**src/rtl/ber_run_ctrl.sv**
```systemverilog
// Run controller for a parallel BER measurement system: clears the counters, runs until a
// threshold or abort, drains the pipeline, then snapshots the totals for readback.
module ber_run_ctrl #(
    parameter int unsigned CLEAR_CYCLES = 4,
    parameter int unsigned DRAIN_CYCLES = 16
) (
    input  logic        clk,
    input  logic        rst,
    input  logic        start,
    input  logic        abort,
    input  logic [63:0] target_frame_errors,
    input  logic [63:0] max_bits,
    input  logic [63:0] total_bits,
    input  logic [63:0] total_bit_errors_pre,
    input  logic [63:0] total_bit_errors_post,
    input  logic [63:0] total_frames,
    input  logic [63:0] total_frame_errors,
    output logic        sys_en,
    output logic        sys_rstn,
    output logic        busy,
    output logic        done,
    output logic [1:0]  stop_reason,
    input  logic [2:0]  rd_addr,
    output logic [63:0] rd_data
);

    typedef enum logic [2:0] {
        S_IDLE, S_CLEAR, S_RUN, S_DRAIN, S_SNAP, S_DONE
    } state_t;

    state_t      state_q, state_d;
    logic [7:0]  phase_q, phase_d;
    logic [63:0] cyc_q, cyc_d;
    logic [1:0]  reason_q, reason_d;
    logic [63:0] snap_q [6];
    logic [63:0] rd_q, rd_d;
    logic        sys_en_q, sys_rstn_q, busy_q, done_q;
    logic        hit_fe, hit_b;

    assign hit_fe = (target_frame_errors != '0) && (total_frame_errors >= target_frame_errors);
    assign hit_b  = (max_bits != '0) && (total_bits >= max_bits);

    always_comb begin
        state_d  = state_q;
        phase_d  = phase_q + 8'd1;
        cyc_d    = cyc_q;
        reason_d = reason_q;
        case (state_q)
            S_IDLE, S_DONE: begin
                if (start) begin
                    state_d  = S_CLEAR;
                    reason_d = 2'b00;
                    cyc_d    = '0;
                end
            end
            S_CLEAR: begin
                if (abort) begin
                    state_d  = S_DRAIN;
                    reason_d = 2'b11;
                end else if (phase_q == 8'(CLEAR_CYCLES - 1)) begin
                    state_d = S_RUN;
                end
            end
            S_RUN: begin
                if (cyc_q != '1) cyc_d = cyc_q + 64'd1;
                if (abort || hit_fe || hit_b) begin
                    state_d  = S_DRAIN;
                    reason_d = abort ? 2'b11 : (hit_fe ? 2'b01 : 2'b10);
                end
            end
            S_DRAIN: begin
                if (phase_q == 8'(DRAIN_CYCLES - 1)) state_d = S_SNAP;
            end
            S_SNAP:  state_d = S_DONE;
            default: state_d = S_IDLE;
        endcase
        // Phase counter restarts on every state change so each timed state counts from zero.
        if (state_d != state_q) phase_d = '0;
    end

    always_comb begin
        case (rd_addr)
            3'd0:    rd_d = snap_q[0];
            3'd1:    rd_d = snap_q[1];
            3'd2:    rd_d = snap_q[2];
            3'd3:    rd_d = snap_q[3];
            3'd4:    rd_d = snap_q[4];
            3'd5:    rd_d = snap_q[5];
            default: rd_d = '0;
        endcase
    end

    always_ff @(posedge clk or posedge rst) begin
        if (rst) begin
            state_q    <= S_IDLE;
            phase_q    <= '0;
            cyc_q      <= '0;
            reason_q   <= 2'b00;
            rd_q       <= '0;
            sys_en_q   <= 1'b0;
            sys_rstn_q <= 1'b0;
            busy_q     <= 1'b0;
            done_q     <= 1'b0;
            for (int i = 0; i < 6; i++) snap_q[i] <= '0;
        end else begin
            state_q    <= state_d;
            phase_q    <= phase_d;
            cyc_q      <= cyc_d;
            reason_q   <= reason_d;
            rd_q       <= rd_d;
            // Outputs are decoded from the next state so they are registered yet aligned to it.
            sys_en_q   <= (state_d == S_RUN);
            sys_rstn_q <= !((state_d == S_IDLE) || (state_d == S_CLEAR));
            busy_q     <= !((state_d == S_IDLE) || (state_d == S_DONE));
            done_q     <= (state_d == S_DONE);
            if (state_q == S_SNAP) begin
                snap_q[0] <= total_bits;
                snap_q[1] <= total_bit_errors_pre;
                snap_q[2] <= total_bit_errors_post;
                snap_q[3] <= total_frames;
                snap_q[4] <= total_frame_errors;
                snap_q[5] <= cyc_q;
            end
        end
    end

    assign sys_en      = sys_en_q;
    assign sys_rstn    = sys_rstn_q;
    assign busy        = busy_q;
    assign done        = done_q;
    assign stop_reason = reason_q;
    assign rd_data     = rd_q;

endmodule
```
**config.mk**
```make
export PLATFORM = asap7
export DESIGN_NAME = ber_run_ctrl
export DESIGN_NICKNAME = d
export VERILOG_FILES = /design/src/rtl/ber_run_ctrl.sv
export SDC_FILE = /design/constraint.sdc
export NUM_CORES = 1
export LEC_CHECK = 0
export BUFFER_PORTS_ARGS = -buffer_cell BUFx4_ASAP7_75t_R
export CAP_MARGIN = 10
export CORE_UTILIZATION = 62
export CORNER = BC
export CTS_CLUSTER_DIAMETER = 8
export DETAILED_ROUTE_END_ITERATION = 10
export PLACE_DENSITY = 0.95
export SKIP_LAST_GASP = 1
export SYNTH_ARGS = -nofsm -noshare
export SYNTH_HDL_FRONTEND = slang
export SYNTH_SLANG_ARGS = --single-unit
```
**constraint.sdc**
```tcl
# times in ps, capacitances in fF
create_clock -name clk -period 2220 [get_ports clk]
set_input_delay 333 -clock clk [delete_from_list [all_inputs] [get_ports clk]]
set_output_delay 333 -clock clk [all_outputs]
set_load 5 [all_outputs]
```
==> results.yml, run 1 <==
status:
  status: "complete, but fails checks"
  violations: "slew limit"
finish:
  final_util: 0.7606
  final_area_sq_um: 501.5
  nets: 4052
  drive_above_1_share: 0.3588
  antennaDiodeCount: 0
  area_growth_pct: 22.02
  layout_common_cells: "529 x DFFASRHQNx1, 529 x TIEHIx1, 524 x BUFx4"
cts:
  clock_path_buffers: 3
  root_buffer: "BUFx8"
  cts_hold_buffers: 0
  post-cts-setup-buffer-count: 0
  cts_resized: 0
  cts.clk_slew.worst_paths_ps: 13
  cts_tree: "built"
  cts_buffers: 35
  htree_levels: 2
  clkLatencyLatePin_ps: 72
  clock-sinks: 529
global_route:
  grt_overflow_total: 0
  grt_pass1_wl_mm: 16.12
  grtUsageTotal: 0.1691
  grt_pass1_vias: 27610
  grt_max_degree: 130
placed_design:
  numPortBuffers: 524
  pre_cts_slack_ps: 1597
  placed_area_sq_um: 484.9
  dpl.hpwl_mm: 8.293
  gp_congestion: 0.6473
setup_path:
  path_cells: "INVx1 > OR3x4 > BUFx6f > BUFx6f > BUFx6f > NAND2x1 > OA21x2"
  cp_slowest_cell: "OR3x4"
  crit_top_cell: "BUFx6f"
  cp.arrival_ps: 697
  end_kind: "flop"
  max_stage_delay_ps: 66
  cp_max_fo: 127
  required_ps: 2275
  worst-setup-path-type: "flop to flop"
  worst_setup_path_start_kind: "flop"
drt:
  wirelength_mm: 11.13
  drt_first_pass_iters: 6
  vias_per_cell: 8.056
  vias: 31080
  remaining_drc_errors: 0
  ant_nets: 0
  drtIter0Drc: 969
  wl_per_cell_um: 2.886
synth:
  synth_comb_area_leader: "compound AO/OA/AOI/OAI gates"
  ys_seq_elements: 529
  synthSimpleGateAreaFrac: 0.1619
  avgSynthCellArea_sq_um: 0.1556
  netlist_area_sq_um: 411.0
  synth-compound-area-share: 0.2576
  synth_warnings: 1
  netlist_instances: 2642
  synthXorXnorAreaFrac: 0.03395
  ys_seq_area_frac: 0.4880
  synthAdderAreaFrac: 0.004789
  synthDistinctLibCells: 45
die:
  num_rows: 95
  dieArea_sq_um: 769.8
  die_y_um: 27.75
  start_util: 0.6233
  io_pins: 525
  die_w_um: 27.75
  core_area_sq_um: 659.3
run:
  cap_violations: 0
sta:
  holdWs_ps: 39.44
  fin_skew_ps: 8.266
  max_slew_margin: -0.1739
  worst_slew_pin_slew_ps: 375.6
  fin_crit_sh: 0.2894
  max_freq_mhz: 1556
  fin_setup_tns_ps: 0
  setup_slack_ps: 1577
  maxSlewViolCount: 151
  setup_viol: 0
  hold_viol: 0
  rsz0062_at_grt: "false"
  period_needed_ps: 642.6
power_and_ir_drop:
  ir_drop_mv: 0.9207
  power.density_nw_per_um2: 1853
  power.leakage_nw: 247.4
hold_path:
  hold_class: "flop to flop"
-- routing by layer --
metal / track usage / routed length (um) / vias to the layer above
M3: 0.3351 / 5324 / 3248
M5: 0.05357 / 610 / 4
M1: - / - / 10580
M4: 0.07646 / 2175 / 430
M6: 0 / 2 / 0
M7: 0 / 0 / -
M2: 0.3741 / 3021 / 16820
-- synth_stat cells (all sizes together) --
cell type	instances	area, sq um
XNOR2	70	11.23
NAND3	1	0.1604
AOI21	69	8.048
NOR3	3	0.4811
OR4	56	5.745
OR3	117	10.34
OAI22	197	28.72
OA22	18	2.624
OR2	26	2.362
MAJ	15	1.968
BUF	151	11.63
OR5	24	2.799
AO22	29	3.805
OA21	397	40.52
OAI21	52	6.065
OA31	1	0.2187
INV	238	10.41
NOR2	18	1.633
AO221	8	1.166
AND5	4	0.4666
DFFASRHQN	529	200.5
AO31	1	0.2333
TIEHI	1	0.04374
AOI211	5	0.8748
AOI22	17	2.479
AND4	23	2.347
XOR2	17	2.726
OA222	4	0.6998
OA221	5	1.166
AO222	5	0.8748
AO21	50	4.418
AND3	17	1.487
NAND2	358	31.43
AND2	82	7.290
OA211	34	3.966
-- metrics by stage --
stage          cells  power [mW]
6_report        3858      0.9294
5_1_grt         3858      0.9474
4_1_cts         3857      0.9240
3_5_place_dp    3797      0.6239
3_3_place_gp    3797      0.6208
2_1_floorplan   3170      0.5665
-- sequential cells by signal, indices dropped and copies added (netlist names) --
name	flops
snap_q	384
cyc_q	64
rd_data	64
phase_q	8
state_q	3
stop_reason	2
busy	1
done	1
sys_en	1
sys_rstn	1
-- final timing paths --
check	start	to	slack, ps	cells after the start
setup / recovery	state_q[1]	snap_q[271]	1577	7
hold / removal	cyc_q[22]	cyc_q[22]	39	1
setup reg to reg	state_q[1]	snap_q[271]	1577	7
hold reg to reg	cyc_q[22]	cyc_q[22]	39	1
max in group asynchronous	rst	cyc_q[60]	1625	5
min in group asynchronous	rst	snap_q[149]	288	2
-- worst max-delay path: cells and delay by family (launching register included) --
kind | cells | cell delay [ps]
buf+inv | 4 | 194
simple gates | 2 | 97
flops | 1 | 63
compound gates | 1 | 20
-- layout make-up --
class                           count  area [sq um]
Inverter                          238         10.44
Tap cell                          238         6.940
Tie cell                          529         23.14
Clock inverter                     17         4.199
Timing Repair Buffer              541         55.72
Multi-Input combinational cell   1723         188.5
Fill cell                        2772         157.9
Clock buffer                       43         12.00
Sequential cell                   529         200.5
-- cell families after synthesis --
logic type	after synthesis
fa+ha+maj	15
other cells	1
xor+xnor	87
buf+inv	389
flops	529
compound gates	892
simple gates	729
-- power breakdown --
| group | total (mW) | switching [mW] | internal (mW) | leakage [nW] |
|---|---|---|---|---|
| registers | 0.370 | 0.0392 | 0.331 | 61.2 |
| clock network | 0.306 | 0.147 | 0.160 | 13.9 |
| logic | 0.253 | 0.126 | 0.127 | 172 |
(Power assumes the default switching activity.)
==> run 2, diff against run 1 <==
--- a/config.mk
+++ b/config.mk
@@ -7,11 +7,11 @@
 export LEC_CHECK = 0
 export BUFFER_PORTS_ARGS = -buffer_cell BUFx4_ASAP7_75t_R
 export CAP_MARGIN = 10
-export CORE_UTILIZATION = 62
+export CORE_UTILIZATION = 58
 export CORNER = BC
 export CTS_CLUSTER_DIAMETER = 8
 export DETAILED_ROUTE_END_ITERATION = 10
-export PLACE_DENSITY = 0.95
+export PLACE_DENSITY = 0.93
 export SKIP_LAST_GASP = 1
 export SYNTH_ARGS = -nofsm -noshare
 export SYNTH_HDL_FRONTEND = slang
==> constraint.sdc (replaced) <==
# times in ps, capacitances in fF
create_clock -name clk -period 635 [get_ports clk]
set_input_delay 95.25 -clock clk [delete_from_list [all_inputs] [get_ports clk]]
set_output_delay 95.25 -clock clk [all_outputs]
set_load 5 [all_outputs]
==> results.yml, run 2 (same netlist as run 1, synthesis figures left out) <==
sta:
  fin_setup_tns_ps: 0
  worst_slew_pin_slew_ps: 356.1
  fin_crit_sh: 0.7309
  setup_viol: 0
  max_freq_mhz: 2155
  rsz0062_at_grt: "false"
  maxSlewViolCount: 44
  period_needed_ps: 464.1
  fin_skew_ps: 9.809
  hold_viol: 0
  max_slew_margin: -0.1127
setup_path:
  max_stage_delay_ps: 71
  rr_startpoint: "cyc_q[0]"
  rrSetupSlack_ps: 171
  path_cells: "OR4x2 > OR4x2 > OR3x2 > OR3x2 > OR5x1 > OR3x2 > NAND2x2 > BUFx3 > OR4x1 > OAI21x1"
  worst_setup_path_start_kind: "flop"
  cp_max_fo: 43
  cp.arrival_ps: 533
  end_kind: "flop"
  crit_top_cell: "OR3x2"
  cp_slowest_cell: "NAND2x2"
  worst-setup-path-type: "flop to flop"
  critPathLaunch: "cyc_q[0]"
  required_ps: 704
status:
  violations: "slew limit"
  status: "complete, but fails checks"
die:
  die_y_um: 28.62
  die_w_um: 28.62
  start_util: 0.5846
  io_pins: 525
  num_rows: 98
  core_area_sq_um: 703.0
  dieArea_sq_um: 819.0
hold_path:
  hold_start: "total_bit_errors_pre[6]"
  hold_class: "input pin to flop"
drt:
  remaining_drc_errors: 0
  drt_first_pass_iters: 6
  drtIter0Drc: 933
  wl_per_cell_um: 2.855
  ant_nets: 0
  wirelength_mm: 11.06
  vias: 31040
  vias_per_cell: 8.016
finish:
  layout_common_cells: "529 x DFFASRHQNx1, 529 x TIEHIx1, 524 x BUFx4"
  final.fill_count: 3201
  largest_reg_flops: 384
  drive_above_1_share: 0.3599
  layout.cells.non_filler: 3872
  antennaDiodeCount: 0
  area_growth_pct: 21.87
  nets: 4058
  top_register: "snap_q"
cts:
  root_buffer: "BUFx8"
  post-cts-setup-buffer-count: 0
  cts_resized: 0
  cts_tree: "built"
  clock-sinks: 529
  clkLatencyLatePin_ps: 80
  cts.clk_slew.worst_paths_ps: 19
  cts_buffers: 31
  cts_hold_buffers: 0
  clock_path_buffers: 3
  htree_levels: 1
power_and_ir_drop:
  power.density_nw_per_um2: 6273
  power.leakage_nw: 247.0
  ir_drop_mv: 4.056
placed_design:
  place_inst: 3816
  dpl.hpwl_mm: 8.490
  numPortBuffers: 524
  gp_congestion: 0.6390
global_route:
  grt_max_degree: 109
  grtUsageTotal: 0.1561
  grt_overflow_total: 0
  grt_pass1_vias: 27320
  grt_pass1_wl_mm: 16.06
run:
  cap_violations: 0
==> run 2: changes by cell type in the layout (fill, tap and decap cells not counted), sizes merged <==
cell and change:
BUF +1, INV +5
==> run 2: layout make-up <==
cell class,instances,area (sq um),area share
sequential,529,200.5,0.4004
multi-input combinational,1723,188.5,0.3763
timing repair buffer,551,56.60,0.1130
tie,529,23.14,0.04620
inverter,238,10.48,0.02093
clock buffer,34,9.929,0.01982
tap,246,7.173,0.01432
clock inverter,22,4.520,0.009024
==> run 2: critical path, delay by kind of cell, from the launching register on <==
family | cells | cell delay [ps]
flip-flops | 1 | 61
AO/OA/AOI/OAI | 1 | 8
AND/OR/NAND/NOR | 8 | 331
buffers and inverters | 1 | 44
==> run 2: metal layers <==
metal | wire length (um) | up-vias | track usage
M1 | - | 10590 | -
M2 | 3185 | 16880 | 0.3611
M3 | 5253 | 3159 | 0.3071
M4 | 2049 | 390 | 0.06065
M5 | 556 | 14 | 0.04445
M6 | 9 | 0 | 0
M7 | 0 | - | 0
==> run 2: power breakdown <==
part	switching (mW)	total [mW]	internal (mW)
registers	0.135	1.29	1.15
logic	0.432	0.876	0.444
clock network	0.499	0.977	0.478
==> run 2: metrics by stage <==
stage	instance area [sq um]	utilization	worst slack [ps]	power [mW]	hold slack [ps]
after floorplan	434.1	-	32.42	1.957	38.33
after global placement	486.4	0.6919	187.1	2.162	39.45
after detailed placement	486.4	0.6919	184.9	2.174	40.46
after CTS	500.9	0.7125	177.1	3.129	27.19
after global routing	500.9	0.7125	163.3	3.207	21.18
final	500.9	0.7125	170.9	3.142	30.40
==> run 2: final timing paths <==
| check | cells past startpoint | to |
|---|---|---|
| max | 10 | cyc_q[51] |
| min | 2 | snap_q[262] |
| max in group asynchronous | 3 | snap_q[5] |
| max reg2reg | 10 | cyc_q[51] |
| min in group asynchronous | 2 | snap_q[278] |
| min reg2reg | 1 | cyc_q[22] |
==> run 3, diff against run 2 <==
--- a/config.mk
+++ b/config.mk
@@ -7,11 +7,11 @@
 export LEC_CHECK = 0
 export BUFFER_PORTS_ARGS = -buffer_cell BUFx4_ASAP7_75t_R
 export CAP_MARGIN = 10
-export CORE_UTILIZATION = 58
+export CORE_UTILIZATION = 52
 export CORNER = BC
 export CTS_CLUSTER_DIAMETER = 8
 export DETAILED_ROUTE_END_ITERATION = 10
-export PLACE_DENSITY = 0.93
+export PLACE_DENSITY = 0.89
 export SKIP_LAST_GASP = 1
 export SYNTH_ARGS = -nofsm -noshare
 export SYNTH_HDL_FRONTEND = slang
==> constraint.sdc (replaced) <==
# times in ps, capacitances in fF
create_clock -name clk -period 420 [get_ports clk]
set_input_delay 63 -clock clk [delete_from_list [all_inputs] [get_ports clk]]
set_output_delay 63 -clock clk [all_outputs]
set_load 5 [all_outputs]
==> results.yml, run 3 (same netlist as run 1, synthesis figures left out) <==
status:
  status: "finished, final reports clean"
global_route:
  grtUsageTotal: 0.1494
  grt_pass1_wl_mm: 16.65
  grt_pass1_vias: 27900
  grt_max_degree: 105
  grt_overflow_total: 0
setup_path:
  max_stage_delay_ps: 47
  rr_worst_depth: 11
  worst-setup-path-type: "flop to flop"
  cp_max_fo: 21
  path_cells: "OR4x2 > OR4x2 > OR3x2 > OR3x2 > OR5x1 > OR3x2 > OR2x6 > NAND2x2 > BUFx6f > AO21x1 > OA21x2"
  rr_startpoint: "cyc_q[3]"
  worst_setup_path_start_kind: "flop"
  end_kind: "flop"
  rr_endpoint: "cyc_q[9]"
  path_delay_family: "simple AND/OR/NAND/NOR gates"
  cp_slowest_cell: "DFFASRHQNx1"
  rrSetupSlack_ps: 18
  crit_top_cell: "OR3x2"
  cp.arrival_ps: 456
  required_ps: 474
  cp.buffers_inverters: 1
sta:
  max_freq_mhz: 2485
  setup_viol: 0
  worst_slew_pin_slew_ps: 232.8
  fin_skew_ps: 9.069
  fin_setup_tns_ps: 0
  period_needed_ps: 402.5
  max_slew_margin: 0.2726
  fin_crit_sh: 0.9582
  maxSlewViolCount: 0
  hold_viol: 0
  rsz0062_at_grt: "false"
drt:
  vias: 31350
  drtIter0Drc: 970
  wl_per_cell_um: 2.912
  remaining_drc_errors: 0
  wirelength_mm: 11.44
  vias_per_cell: 7.980
  ant_nets: 0
  drt_first_pass_iters: 4
cts:
  cts_buffers: 37
  cts_resized: 0
  post-cts-setup-buffer-count: 0
  root_buffer: "BUFx8"
  clock-sinks: 529
  cts.clk_slew.worst_paths_ps: 16
  clkLatencyLatePin_ps: 74
  clock_path_buffers: 3
  htree_levels: 2
  cts_tree: "built"
  cts_hold_buffers: 0
hold_path:
  min_path_cells: 2
  hold_class: "input pin to flop"
  whs_endpoint: "snap_q[240]"
  hold_start: "total_bit_errors_post[48]"
die:
  die_y_um: 30.11
  die_w_um: 30.11
  dieArea_sq_um: 906.7
  io_pins: 525
  core_area_sq_um: 780.9
  num_rows: 103
  start_util: 0.5263
finish:
  largest_reg_flops: 384
  top_register: "snap_q"
  nets: 4097
  antennaDiodeCount: 0
  area_growth_pct: 23.86
  final.fill_count: 3576
  multi_input_area_sq_um: 188.5
  seq_area_sq_um: 200.5
  final_util: 0.6518
  drive_above_1_share: 0.3676
  layout_common_cells: "529 x DFFASRHQNx1, 529 x TIEHIx1, 524 x BUFx4"
  final_area_sq_um: 509.0
power_and_ir_drop:
  power.density_nw_per_um2: 9891
  ir_drop_mv: 4.499
  power.leakage_nw: 257.1
run:
  cap_violations: 0
placed_design:
  gp_congestion: 0.6334
  dpl.hpwl_mm: 8.824
  placed_area_sq_um: 490.7
  numPortBuffers: 524
run 3: cell types whose count changed in the layout (fill, tap and decap cells not counted), sizes merged:
cell,delta
BUF,+42
CKINVDC,+4
INV,-2
run 3: per-stage QoR:
step           power (mW)  hold slack [ps]  std cells  worst slack, ps
2_1_floorplan       2.947            38.33       3170            22.23
3_3_place_gp        3.292            39.58       3861            32.59
3_5_place_dp        3.307            40.02       3861            29.79
4_1_cts             5.020            2.998       3928            24.92
5_1_grt             5.141           0.3597       3928            10.68
6_report            5.035            6.041       3928            17.55
run 3: worst register-to-register path, stage delays in order, from the launching register on:
cell and delay, ps:
DFFASRHQNx1 47, OR4x2 42, OR4x2 42, OR3x2 34, OR3x2 34, OR5x1 37
OR3x2 32, OR2x6 23, NAND2x2 26, BUFx6f 30, AO21x1 21, OA21x2 15
run 3: layer usage:
metal	global-route usage	wire length (um)	share of wire	vias up
M3	0.2966	5428	0.47	3004
M4	0.06208	2065	0.18	449
M6	0	6	0.00052	0
M7	0	0	0	-
M1	-	-	-	10680
M2	0.3321	3337	0.29	17210
M5	0.04819	600	0.052	8
run 3: area by class of cell:
class | count | area share
Tap cell | 258 | 0.01478
Sequential cell | 529 | 0.3940
Inverter | 238 | 0.02074
Tie cell | 529 | 0.04546
Clock inverter | 24 | 0.01137
Multi-Input combinational cell | 1723 | 0.3703
Timing Repair Buffer | 584 | 0.1188
Clock buffer | 43 | 0.02458
run 3: how the worst max path moves through the flow:
stage,startpoint,to,slack [ps],cells after the start
floorplan,rst,busy,22,1
global placement,cyc_q[3],cyc_q[23],33,11
detailed placement,cyc_q[3],cyc_q[23],30,11
CTS,cyc_q[3],cyc_q[44],25,11
global route,cyc_q[3],cyc_q[9],11,11
finish,cyc_q[3],cyc_q[9],18,11
run 3: report_power, final:
part	switching, mW	leakage, nW	internal, mW
clock network	0.836	15.4	0.906
logic	0.668	180	0.680
registers	0.198	61.2	1.75
total	1.70	257	3.33
